==> src/rtl/ifu_pkg.sv <==
// Purpose : shared types for the instruction fetch unit (fetch entry, FSM state).
// Latency : n/a (types and constants only).
// Backpres: n/a.
// Optional feature macro used by importers: IFU_MISALIGN_TRAP_EN.
package ifu_pkg;

  // One prefetched instruction with the PC it was fetched from.
  typedef struct packed {
    logic [31:0] pc;
    logic [31:0] instr;
    logic        fault;
  } fetch_entry_t;

  typedef enum logic {
    S_RUN   = 1'b0,
    S_FAULT = 1'b1
  } ifu_state_t;

  localparam logic [31:0] INSTR_NOP = 32'h0000_0013;

endpackage

==> src/rtl/fetch_fifo.sv <==
// Purpose : synchronous FIFO of fetch_entry_t holding prefetched instructions.
// Latency : a push is visible at head the cycle after it is written.
// Backpres: caller must not push when full unless popping; flush beats push/pop.
// Ports   : clk, rst (sync, active-high), flush, push/push_data, pop,
//           full, empty, head (registered storage at the read pointer).
module fetch_fifo
  import ifu_pkg::*;
#(
  parameter int DEPTH = 2
) (
  input  logic         clk,
  input  logic         rst,
  input  logic         flush,
  input  logic         push,
  input  fetch_entry_t push_data,
  input  logic         pop,
  output logic         full,
  output logic         empty,
  output fetch_entry_t head
);

  localparam int IDX_W = $clog2(DEPTH);
  localparam int PTR_W = IDX_W + 1;

  fetch_entry_t     mem [DEPTH];
  logic [PTR_W-1:0] wr_ptr;
  logic [PTR_W-1:0] rd_ptr;
  logic [PTR_W-1:0] count;

  // Pointers carry one extra wrap bit so full and empty are distinguishable.
  assign count = wr_ptr - rd_ptr;
  assign full  = (count == PTR_W'(DEPTH));
  assign empty = (count == '0);
  assign head  = mem[rd_ptr[IDX_W-1:0]];

  always_ff @(posedge clk) begin
    if (rst || flush) begin
      wr_ptr <= '0;
      rd_ptr <= '0;
    end else begin
      if (push) wr_ptr <= wr_ptr + 1'b1;
      if (pop)  rd_ptr <= rd_ptr + 1'b1;
    end
  end

  // Storage needs no reset: entries are only observed while non-empty.
  always_ff @(posedge clk) begin
    if (push && !flush && !rst) mem[wr_ptr[IDX_W-1:0]] <= push_data;
  end

endmodule

==> src/rtl/instruction_fetch_unit.sv <==
// Purpose : drives the fetch PC into instruction memory and prefetches words into a FIFO for decode.
// Latency : first entry the cycle after reset drops; redirect in cycle N shows its target in N+2.
// Backpres: if_valid/if_ready handshake; fetch stalls (PC holds) while the FIFO is full and not popping.
// Ports   : clk, rst (sync, active-high); imem_addr/imem_rdata to instruction memory;
//           redirect_valid/redirect_pc from execute; if_valid/if_ready/if_instr/if_pc/if_fault to decode.
// Config  : define IFU_MISALIGN_TRAP_EN to trap misaligned fetch PCs instead of forcing alignment.
module instruction_fetch_unit
  import ifu_pkg::*;
#(
  parameter logic [31:0] RESET_PC   = 32'h0000_0000,
  parameter int          FIFO_DEPTH = 2
) (
  input  logic        clk,
  input  logic        rst,
  output logic [31:0] imem_addr,
  input  logic [31:0] imem_rdata,
  input  logic        redirect_valid,
  input  logic [31:0] redirect_pc,
  output logic        if_valid,
  input  logic        if_ready,
  output logic [31:0] if_instr,
  output logic [31:0] if_pc,
  output logic        if_fault
);

`ifdef IFU_MISALIGN_TRAP_EN
  localparam logic [31:0] PC_MASK  = 32'hFFFF_FFFF;
  localparam logic        FAULT_EN = 1'b1;
`else
  // Without the trap, loaded PCs are forced word-aligned so faults cannot arise.
  localparam logic [31:0] PC_MASK  = 32'hFFFF_FFFC;
  localparam logic        FAULT_EN = 1'b0;
`endif

  ifu_state_t   state, state_nxt;
  logic [31:0]  fetch_pc;
  logic         fifo_full, fifo_empty;
  logic         hs_pop, push, pop;
  fetch_entry_t push_entry, head;

  assign imem_addr = fetch_pc;
  assign if_valid  = !fifo_empty;

  // A redirect flushes the FIFO, so it blocks both the push and the pop.
  assign hs_pop = if_valid & if_ready;
  assign pop    = hs_pop & !redirect_valid;
  assign push   = (state == S_RUN) & (!fifo_full | hs_pop) & !redirect_valid;

  always_comb begin
    push_entry       = '0;
    push_entry.pc    = fetch_pc;
    push_entry.instr = imem_rdata;
`ifdef IFU_MISALIGN_TRAP_EN
    push_entry.fault = (fetch_pc[1:0] != 2'b00);
`endif
  end

  always_comb begin
    state_nxt = state;
    if (redirect_valid) begin
      state_nxt = S_RUN;
    end
`ifdef IFU_MISALIGN_TRAP_EN
    else if (push && push_entry.fault) begin
      state_nxt = S_FAULT;
    end
`endif
  end

  always_ff @(posedge clk) begin
    if (rst) begin
      state    <= S_RUN;
      fetch_pc <= RESET_PC & PC_MASK;
    end else begin
      state <= state_nxt;
      if (redirect_valid) begin
        fetch_pc <= redirect_pc & PC_MASK;
      end else if (push) begin
        fetch_pc <= fetch_pc + 32'd4;
      end
    end
  end

  fetch_fifo #(.DEPTH(FIFO_DEPTH)) u_fifo (
    .clk       (clk),
    .rst       (rst),
    .flush     (redirect_valid),
    .push      (push),
    .push_data (push_entry),
    .pop       (pop),
    .full      (fifo_full),
    .empty     (fifo_empty),
    .head      (head)
  );

  // Payload reads as zero while nothing is offered, matching the reset view.
  assign if_instr = if_valid ? head.instr : 32'd0;
  assign if_pc    = if_valid ? head.pc    : 32'd0;
  assign if_fault = if_valid & head.fault & FAULT_EN;

endmodule

==> config.mk <==
export PLATFORM = ihp-sg13g2
export DESIGN_NAME = instruction_fetch_unit
export DESIGN_NICKNAME = d
export VERILOG_FILES = /design/src/rtl/ifu_pkg.sv /design/src/rtl/fetch_fifo.sv /design/src/rtl/instruction_fetch_unit.sv
export SDC_FILE = /design/constraint.sdc
export NUM_CORES = 1
export LEC_CHECK = 0
export BUFFER_PORTS_ARGS = -buffer_cell sg13g2_buf_2
export CORE_AREA = 20 20 203 206
export DETAILED_ROUTE_END_ITERATION = 10
export DIE_AREA = 0 0 223 226
export GPL_TIMING_DRIVEN = 1
export PLACE_DENSITY = 0.7
export SLEW_MARGIN = 20
export SYNTH_ARGS = -nofsm -noshare
export SYNTH_HDL_FRONTEND = slang
export SYNTH_SLANG_ARGS = --single-unit
export TNS_END_PERCENT = 100
==> constraint.sdc <==
create_clock -name clk -period 1.4 [get_ports clk]
set_clock_uncertainty 0.1 [all_clocks]
set_input_delay 0 -clock clk [delete_from_list [all_inputs] [get_ports clk]]
set_output_delay 0 -clock clk [all_outputs]
set_load 0.005 [all_outputs]
==> out/summary.txt, run 1 <==
Worst-Margin Slew: 0.2223 ns
most common cell in the synthesized netlist: dfrbpq_1
Detailed Routing Iterations Pass 1: 6
ys flop type: dfrbpq_1
Initial Util: 0.4464
Clk Latency, worst-skew pair: 0.37 ns
Buffers on Ports: 158
CP Max Fanout: 8
max-fanout violation count: 1
sequential cell area fraction in the yosys report: 0.5273
Worst EP arrival: 1.49 ns
NetSw: 2.407 mW
Post-Route WL: 30860 µm
DIE HEIGHT: 226 µm
area leader, netlist: dfrbpq_1
Max H-tree Level: 5
GRT Util Overall: 0.08052
Metal4 usage: 0.0002584
final setup vio count: 0
Comb pwr share: 0.118
failing checks: fanout limit
# Max-Cap Violations: 0
Hold Worst Slack: 0.09583 ns
CTS Buf Count: 49
Final Power: 13.89 mW
Netlist Area Pre-Place: 14770 µm²
Pint: 11.48 mW
main combinational cell family by area after synthesis: simple AND/OR/NAND/NOR gates
Cells after DPL: 1134
Rel. slew slack: 0.9113
Final TNS setup: 0 ns
Reg power frac: 0.530
Mapped Cells: 762
Final ANT Viol Nets: 0
synth cell count leaders: 159 x dfrbpq_1, 127 x mux2_1, 93 x nor2_1
WL per Instance: 23.78 µm
synthesized flop and latch total: 159
Via density: 5.054
CTS tree: done
switching share of total power: 0.1733
fin cells: 1298
pwr dens: 660.1 nW/µm²
die area: 50400 µm²
GP Congestion: 0.5438
warnings from Yosys: 1
max-slew violations: 0
compound-gate portion of the synthesized area: 0.06755
Final nets: 1367
XOR/XNOR share of the synthesized area: 0.01769
Worst-path clk slew: 0.03 ns
Req. time, crit path: 1.54 ns
final period utilization: 0.9710
Final Util: 0.6360
Leak: 929.3 nW
GR peak layer: Metal2
Crit Path Class: reg2reg
Yosys top cell area share: 0.5273
detailed-route via count: 6560
Clk pwr share: 0.352
Startpoint Class: flop
mux share of post-synthesis cell area: 0.1560
GRT overflow: 0
Placement Rows: 48
synth top area cells: dfrbpq_1 53%, mux2_1 16%, a21oi_1 4.8%
hold violation count in the final report: 0
Syn Area/Cell: 19.39 µm²
RSZ-0062 raised after global routing: yes
die width: 223 µm
initial antenna violation count: 0
n_taps: 0
DRT iter0 DRCs: 190
first-pass GRT wire length: 46990 µm
Crit. End Element: flop
share of layout cells above drive strength 1: 0.2280
root buf cell: buf_8
fmax: 735.7 MHz
Metal2 Use GR: 0.1918
clk buf depth: 3
largest net degree at the start of global routing: 17
status: finished, violations left
# IOs: 166
worst hold path type: in2reg
Residual DRC: 0
core area: 33090 µm²
Final Critical Period: 1.359 ns
GR Util Metal3: 0.1340
# diodes: 0
vias in the first global route: 7044
Final HPWL DP: 22200 µm
worst vdd ir: 9.905 mV
Syn-to-layout area delta: 42.47%
post-synthesis cell type count: 36
clk sink count: 159
post-synthesis simple-gate area fraction: 0.1606
registers in the layout (all words and copies together) (netlist names), named ones only:
name           count
u_fifo.rd_ptr      2
u_fifo.wr_ptr      2
u_fifo.mem       124
imem_addr         30
power by group through the flow:
stage / Sequential, mW / Combinational, mW / Clock (mW)
2_1_floorplan: 7.34 / 0.974 / 0
4_1_cts: 7.37 / 1.58 / 4.97
6_report: 7.36 / 1.64 / 4.90
3_3_place_gp: 7.39 / 1.36 / 0
3_5_place_dp: 7.41 / 1.39 / 0
5_1_grt: 7.43 / 1.81 / 5.17
cell type report:
type,count,area (µm²)
flip-flops and latches,159,7795
fillers,1619,12050
repair buffers,394,4431
clock inverters,1,5.443
tie cells,164,1190
clock buffers,49,1504
multi-input cells,517,6044
inverters,14,78.02
logic make-up (layout without fill, tap and decap cells):
family / after synthesis / count (layout)
multiplexers: 127 / 127
XOR/XNOR: 18 / 18
AO/OA/AOI/OAI: 108 / 108
other: 2 / 164
buffers and inverters: 84 / 458
AND/OR/NAND/NOR: 264 / 264
flip-flops: 159 / 159
stage by stage:
stage                     instance area [µm²]  setup WS [ns]
after floorplan                         15950        0.09213
after global placement                  17500        0.04622
after detailed placement                17500       0.003654
after CTS                               20620      -0.006581
after global routing                    21050       -0.04558
final                                   21050        0.04067
cell usage in the layout, fill, tap and decap left out, drive strengths merged, types with 7 or more instances in the layout:
cell	synthesis	layout
inv	14	15
xnor2	14	14
o21ai	26	26
dfrbpq	159	159
and4	7	7
buf	70	350
dlygate4sd3	0	93
mux2	127	127
nor4	15	15
tiehi	1	159
nand2	22	22
nor2	94	94
nor2b	73	73
nand4	9	9
a21oi	78	78
nor3	15	15
nand3	10	10
routing by layer:
| metal | share of wire | wire [µm] |
|---|---|---|
| Metal2 | 0.54 | 16580 |
| Metal3 | 0.45 | 13820 |
| Metal4 | 0.013 | 405 |
| Metal5 | 0.0018 | 56 |
critical path, cell delays in order, from the launching register on:
cell and delay (ns):
dfrbpq_1 0.19, xnor2_1 0.12, nor3_2 0.18, buf_2 0.14
buf_8 0.09, buf_1 0.10, xnor2_1 0.12, nand2_1 0.10
a21oi_1 0.09
path summary, 6_finish.rpt:
check / slack (ns) / to / startpoint / cells after the start
worst min-delay path: 0.1 / u_fifo.mem[1][4] / imem_rdata[4] / 3
worst max register to register: 0.04 / imem_addr[2] / u_fifo.wr_ptr[1] / 8
worst max-delay path: 0.04 / imem_addr[2] / u_fifo.wr_ptr[1] / 8
worst min register to register: 0.18 / u_fifo.mem[0][42] / u_fifo.mem[0][42] / 2
timing repair:
| item | in CTS | in global routing |
|---|---|---|
| hold buffers | 93 | 0 |
| endpoints found under the setup margin | 62 | 126 |
| hold endpoints to repair | 99 | 0 |
| setup buffers | 3 | 18 |
| resized for setup | 16 | 57 |
| pin swaps | 0 | 9 |
No activity file was read; power rests on OpenSTA's default activity.
==> run 2, diff against run 1 <==
--- a/config.mk
+++ b/config.mk
@@ -5,12 +5,13 @@
 export SDC_FILE = /design/constraint.sdc
 export NUM_CORES = 1
 export LEC_CHECK = 0
-export BUFFER_PORTS_ARGS = -buffer_cell sg13g2_buf_2
+export BUFFER_PORTS_ARGS = -buffer_cell sg13g2_buf_4
 export CORE_AREA = 20 20 203 206
 export DETAILED_ROUTE_END_ITERATION = 10
 export DIE_AREA = 0 0 223 226
 export GPL_TIMING_DRIVEN = 1
 export PLACE_DENSITY = 0.7
+export SETUP_SLACK_MARGIN = 0.15
 export SLEW_MARGIN = 20
 export SYNTH_ARGS = -nofsm -noshare
 export SYNTH_HDL_FRONTEND = slang
==> run 2 against run 1 <==
The run still ends with fanout limit unresolved. Cell count up 0.15%. Routed wire length up 6.0%. Sequential power about the same.
==> out/summary.txt, run 2 (synthesis results as in run 1) <==
status: finished, violations left
failing checks: fanout limit
Startpoint Class: flop
n_taps: 0 (unchanged)
Placement Rows: 48 (unchanged)
GRT overflow: 0 (unchanged)
PnR worst setup slack: 0.02659 ns (-0.01407 ns)
Final Util: 0.7198 (+0.08383)
largest net degree at the start of global routing: 17 (unchanged)
CP Max Fanout: 8 (unchanged)
DRT iter0 DRCs: 216 (+14%)
Pint: 11.90 mW (+3.7%)
Leak: 855.5 nW (-7.9%)
fin cells: 1300 (+0.15%)
share of layout cells above drive strength 1: 0.3208 (+0.09273)
Clk pwr share: 0.338 (-0.014)
Max H-tree Level: 5 (unchanged)
GP Congestion: 0.5490 (+0.96%)
Buffers on Ports: 158 (unchanged)
Final Critical Period: 1.373 ns (+0.01407 ns)
core area: 33090 µm² (unchanged)
# IOs: 166 (unchanged)
Final HPWL DP: 22610 µm (+1.9%)
clk sink count: 159 (unchanged)
Cells after DPL: 1126 (-0.71%)
# diodes: 0 (unchanged)
Crit Path Class: reg2reg
highest-count cells in the layout ignoring fill and taps: 159 x tiehi, 148 x dfrbpq_1, 127 x mux2_1
Crit. End Element: flop
final setup vio count: 0 (unchanged)
Final Cell Area: 23820 µm² (+13%)
WL per Instance: 25.15 µm (+5.8%)
Syn-to-layout area delta: 61.25%
Reg power frac: 0.510 (-0.020)
RSZ-0062 raised after global routing: yes
Worst-path clk slew: 0.03 ns (about the same)
Worst-Margin Slew: 0.2333 ns (+0.01093 ns)
placed inst area: 18390 µm² (+5.1%)
max-slew violations: 0 (unchanged)
DIE HEIGHT: 226 µm (unchanged)
leading cell type in the layout, fill and taps excluded: tiehi
Req. time, crit path: 1.54 ns (about the same)
Initial Util: 0.4464 (unchanged)
hold violation count in the final report: 0 (unchanged)
die width: 223 µm (unchanged)
vias in the first global route: 7188 (+2.0%)
root buf cell: buf_8
Detailed Routing Iterations Pass 1: 4 (-2)
Worst EP arrival: 1.51 ns (+0.02 ns)
CTS Buf Count: 49 (unchanged)
initial antenna violation count: 0 (unchanged)
Final Power: 14.45 mW (+4.0%)
GRT Util Overall: 0.08455 (+0.004026)
max-fanout violation count: 1 (unchanged)
clk buf depth: 3 (unchanged)
Clk Latency, worst-skew pair: 0.37 ns (about the same)
switching share of total power: 0.1760 (+0.002734)
detailed-route via count: 6589 (+0.44%)
Residual DRC: 0 (unchanged)
die area: 50400 µm² (unchanged)
# Max-Cap Violations: 0 (unchanged)
worst hold path type: in2reg
Post-Route WL: 32700 µm (+6.0%)
first-pass GRT wire length: 49490 µm (+5.3%)
final period utilization: 0.9810 (+0.01005)
CTS tree: done
pwr dens: 606.5 nW/µm² (-8.1%)
Final nets: 1368 (+0.073%)
Comb pwr share: 0.152 (+0.034)
Final ANT Viol Nets: 0 (unchanged)
max reg flops: 124 (unchanged)
fmax: 728.1 MHz (-1.0%)
dpl ws: -0.1075 ns (-0.1111 ns)
Rel. slew slack: 0.9070 (-0.004359)
NetSw: 2.543 mW (+5.6%)
worst vdd ir: 11.03 mV (+11%)
Via density: 5.068 (+0.29%)
run 2: timing repair:
action | CTS | global route
endpoints found under the hold margin | 99 | 0
cloned | 0 | 0
hold buffers | 78 | 0
pin swaps | 58 | 41
setup buffers | 33 | 12
setup endpoints to repair | 200 | 220
resized for setup | 224 | 66
run 2: worst paths after layout:
check                          from  slack (ns)                end  cells past startpoint
hold / removal        imem_rdata[5]        0.10   u_fifo.mem[0][5]                      3
setup reg to reg   u_fifo.wr_ptr[1]        0.03       imem_addr[4]                     10
hold reg to reg   u_fifo.mem[0][38]        0.18  u_fifo.mem[0][38]                      2
setup / recovery   u_fifo.wr_ptr[1]        0.03       imem_addr[4]                     10
run 2: layout make-up:
class / count / area [µm²]
sequential: 159 / 7809
tie: 164 / 1190
clock inverter: 1 / 5.443
timing repair buffer: 395 / 6802
inverter: 14 / 79.83
multi-input combinational: 517 / 6423
fill: 1310 / 9273
clock buffer: 50 / 1511
run 2: through the flow:
stage / setup TNS, ns / hold WS, ns
floorplan: 0 / 0.008917
global placement: 0 / 0.07909
detailed placement: -0.5979 / 0.07970
CTS: 0 / 0.06912
finish: 0 / 0.1026
global route: -3.492 / 0.05123
run 2: layer usage:
metal   global-route usage  vias up  share of wire  wire, µm
Metal1                   -     3639              -         -
Metal2              0.2112     2866           0.56     18360
Metal3              0.1341       82           0.42     13880
Metal4                   0        2          0.013       436
Metal5                   0        -        0.00055        18
run 2: critical path, stage by stage (launching register included):
cell and delay [ns]:
dfrbpq_2 0.18, xnor2_1 0.13, nor3_2 0.15, buf_2 0.12, buf_8 0.09, buf_16 0.08, buf_16 0.07, buf_16 0.07
nand3b_1 0.07, xor2_1 0.11, a21oi_1 0.07
run 2: power groups by stage:
stage	Combinational (mW)	Sequential (mW)	Clock, mW
finish	2.19	7.37	4.89
global route	2.37	7.43	5.18
CTS	2.01	7.37	4.93
detailed placement	1.54	7.42	0
global placement	1.51	7.40	0
floorplan	0.975	7.34	0
==> run 3, diff against run 2 <==
--- a/config.mk
+++ b/config.mk
@@ -7,11 +7,13 @@
 export LEC_CHECK = 0
 export BUFFER_PORTS_ARGS = -buffer_cell sg13g2_buf_4
 export CORE_AREA = 20 20 203 206
+export CTS_BUF_LIST = sg13g2_buf_16
+export CTS_CLUSTER_DIAMETER = 60
 export DETAILED_ROUTE_END_ITERATION = 10
 export DIE_AREA = 0 0 223 226
 export GPL_TIMING_DRIVEN = 1
 export PLACE_DENSITY = 0.7
-export SETUP_SLACK_MARGIN = 0.15
+export SETUP_SLACK_MARGIN = 0.05
 export SLEW_MARGIN = 20
 export SYNTH_ARGS = -nofsm -noshare
 export SYNTH_HDL_FRONTEND = slang
==> run 3 against run 2 <==
The flow still finishes with violations (fanout limit). Die area is the same. Hold slack lost 0.072 ns. Power grew 11%. Core utilization shrank 3.3 points. Global-route usage shrank 0.30 points. Via count grew 0.17%. Cell count shrank 0.15%. Sequential power is essentially flat. Sequential share of layout area grew 1.5 points. Flip-flop and latch count is the same. Largest cell class unchanged. Largest power group unchanged.
==> out/summary.txt, run 3 (synthesis results as in run 1) <==
Clk pwr share: 0.427 (+0.089)
hold violation count in the final report: 0 (unchanged)
RSZ-0062 raised after global routing: yes
Reg2Reg Depth: 6 (-4)
Req. time, crit path: 1.45 ns (-0.09 ns)
worst vdd ir: 27.51 mV (+150%)
Crit Path Class: reg2reg
Hold EP: imem_addr[14]
Final ANT Viol Nets: 0 (unchanged)
root buf cell: buf_16
# diodes: 0 (unchanged)
max-fanout violation count: 1 (unchanged)
fmax: 738.3 MHz (+1.4%)
Initial Util: 0.4464 (unchanged)
Hold Worst Slack: 0.03087 ns (-0.07171 ns)
Worst-Margin Slew: 0.2338 ns (+0.0005631 ns)
Pint: 13.31 mW (+12%)
largest net degree at the start of global routing: 17 (unchanged)
clk sink count: 159 (unchanged)
GP Congestion: 0.5319 (-3.1%)
Final Util: 0.6872 (-0.03257)
status: finished, violations left
Cells after DPL: 1128 (+0.18%)
highest-count cells in the layout ignoring fill and taps: 168 x buf_4, 159 x tiehi, 156 x dfrbpq_1
max-slew violations: 0 (unchanged)
# fillers: 1452 (+11%)
Rel. slew slack: 0.9067 (about the same)
critical path's largest stage delay: 0.22 ns (+0.04 ns)
worst r2r src: imem_addr[14]
CP delay by family, top: simple AND/OR/NAND/NOR gates
Crit. End Element: flop
Clk Latency, worst-skew pair: 0.28 ns (-0.09 ns)
CP max-delay cell: and4_2
dpl ws: -0.003026 ns (+0.1044 ns)
die area: 50400 µm² (unchanged)
Startpoint Class: flop
CP Max Fanout: 6 (-2)
leading cell type in the layout, fill and taps excluded: buf_4
detailed-route via count: 6600 (+0.17%)
Buffers on Ports: 158 (unchanged)
Comb pwr share: 0.113 (-0.039)
CTS tree: done
DRT iter0 DRCs: 236 (+9.3%)
Hold Crit Start: redirect_valid
Placement Rows: 48 (unchanged)
initial antenna violation count: 0 (unchanged)
Worst EP arrival: 1.41 ns (-0.10 ns)
n_taps: 0 (unchanged)
Post-Route WL: 31260 µm (-4.4%)
share of layout cells above drive strength 1: 0.2350 (-0.08579)
failing checks: fanout limit
die width: 223 µm (unchanged)
first-pass GRT wire length: 47670 µm (-3.7%)
final setup vio count: 0 (unchanged)
Via density: 5.085 (+0.32%)
vias in the first global route: 7058 (-1.8%)
Reg power frac: 0.460 (-0.050)
Final Power: 16.02 mW (+11%)
Final nets: 1367 (-0.073%)
DIE HEIGHT: 226 µm (unchanged)
final period utilization: 0.9675 (-0.01355)
GRT overflow: 0 (unchanged)
Worst-path clk slew: 0.02 ns (about the same)
Residual DRC: 0 (unchanged)
Final Critical Period: 1.354 ns (-0.01896 ns)
switching share of total power: 0.1689 (-0.007077)
core area: 33090 µm² (unchanged)
Final HPWL DP: 22510 µm (-0.48%)
Buf/Inv on CP: 1 (-4)
CTS Buf Count: 49 (unchanged)
Leak: 879.2 nW (+2.8%)
Max H-tree Level: 5 (unchanged)
GRT Util Overall: 0.08158 (-0.002967)
# IOs: 166 (unchanged)
fin cells: 1298 (-0.15%)
PnR worst setup slack: 0.04555 ns (+0.01896 ns)
reg2reg setup slack: 0.05 ns (+0.02 ns)
worst hold stages: 4 (+1)
critical path, cell by cell: and4_2 -> nand4_1 -> buf_2 -> nor4_2 -> mux2_1 -> nor3_1
WL per Instance: 24.09 µm (-4.2%)
Syn-to-layout area delta: 53.95%
Detailed Routing Iterations Pass 1: 5 (+1)
NetSw: 2.707 mW (+6.4%)
worst hold path type: in2reg
max reg flops: 124 (unchanged)
pwr dens: 704.5 nW/µm² (+16%)
Worst R2R End: imem_addr[31]
clk buf depth: 3 (unchanged)
# Max-Cap Violations: 0 (unchanged)
[run 3: cell types whose count changed in the layout (fill, tap and decap cells not counted), sizes merged]
cell / previous run / this run
buf: 367 / 361
dlygate4sd3: 78 / 82
[run 3: power by group through the flow]
stage	logic [mW]	clock network (mW)	registers, mW
2_1_floorplan	0.974	0	7.34
3_3_place_gp	1.50	0	7.39
3_5_place_dp	1.53	0	7.41
4_1_cts	1.71	6.91	7.38
5_1_grt	2.00	7.11	7.44
6_report	1.82	6.83	7.37
[run 3: worst max-delay path by stage]
stage / start / endpoint / slack (ns) / depth (start not counted)
5_1_grt: imem_addr[14] / imem_addr[31] / -0.02 / 6
4_1_cts: u_fifo.wr_ptr[1] / u_fifo.mem[1][23] / 0.04 / 7
3_5_place_dp: u_fifo.wr_ptr[1] / u_fifo.mem[1][23] / -0.003 / 7
3_3_place_gp: u_fifo.wr_ptr[1] / u_fifo.mem[1][22] / 0.02 / 7
6_report: imem_addr[14] / imem_addr[31] / 0.05 / 6
2_1_floorplan: imem_addr[5] / imem_addr[27] / 0.09 / 7
[run 3: per-layer routing]
layer	routed length, µm	up-vias	track usage	share of wire
Metal3	13570	107	0.1317	0.43
Metal4	579	0	0.0006029	0.019
Metal1	-	3647	-	-
Metal2	17120	2846	0.2003	0.55
Metal5	0	-	0	0
[run 3: metrics by stage]
stage / setup TNS [ns] / cell area (µm²)
after floorplan: 0 / 15950
after global placement: 0 / 18280
after detailed placement: -0.003399 / 18280
after CTS: 0 / 21990
after global routing: -0.03738 / 22740
final: 0 / 22740
[run 3: tightest hold or removal path, delay by kind of cell]
family	cells	cell delay (ns)
buffers and inverters	3	0.29
AO/OA/AOI/OAI	1	0.10
[run 3: final cells by class]
type                       count  area, µm²  area share
clock buffer                  49       2223     0.09773
timing repair buffer         394       5352      0.2353
tie                          164       1190     0.05233
sequential                   159       7795      0.3427
clock inverter                 1      5.443   0.0002393
multi-input combinational    517       6100      0.2682
inverter                      14      78.02    0.003430
[run 3: what timing repair did]
| item | CTS | global route |
|---|---|---|
| endpoints found under the setup margin | 73 | 167 |
| pin swaps | 0 | 19 |
| setup buffers | 3 | 35 |
| hold buffers | 82 | 0 |
| gates resized for setup | 25 | 74 |
| hold endpoints to repair | 99 | 0 |
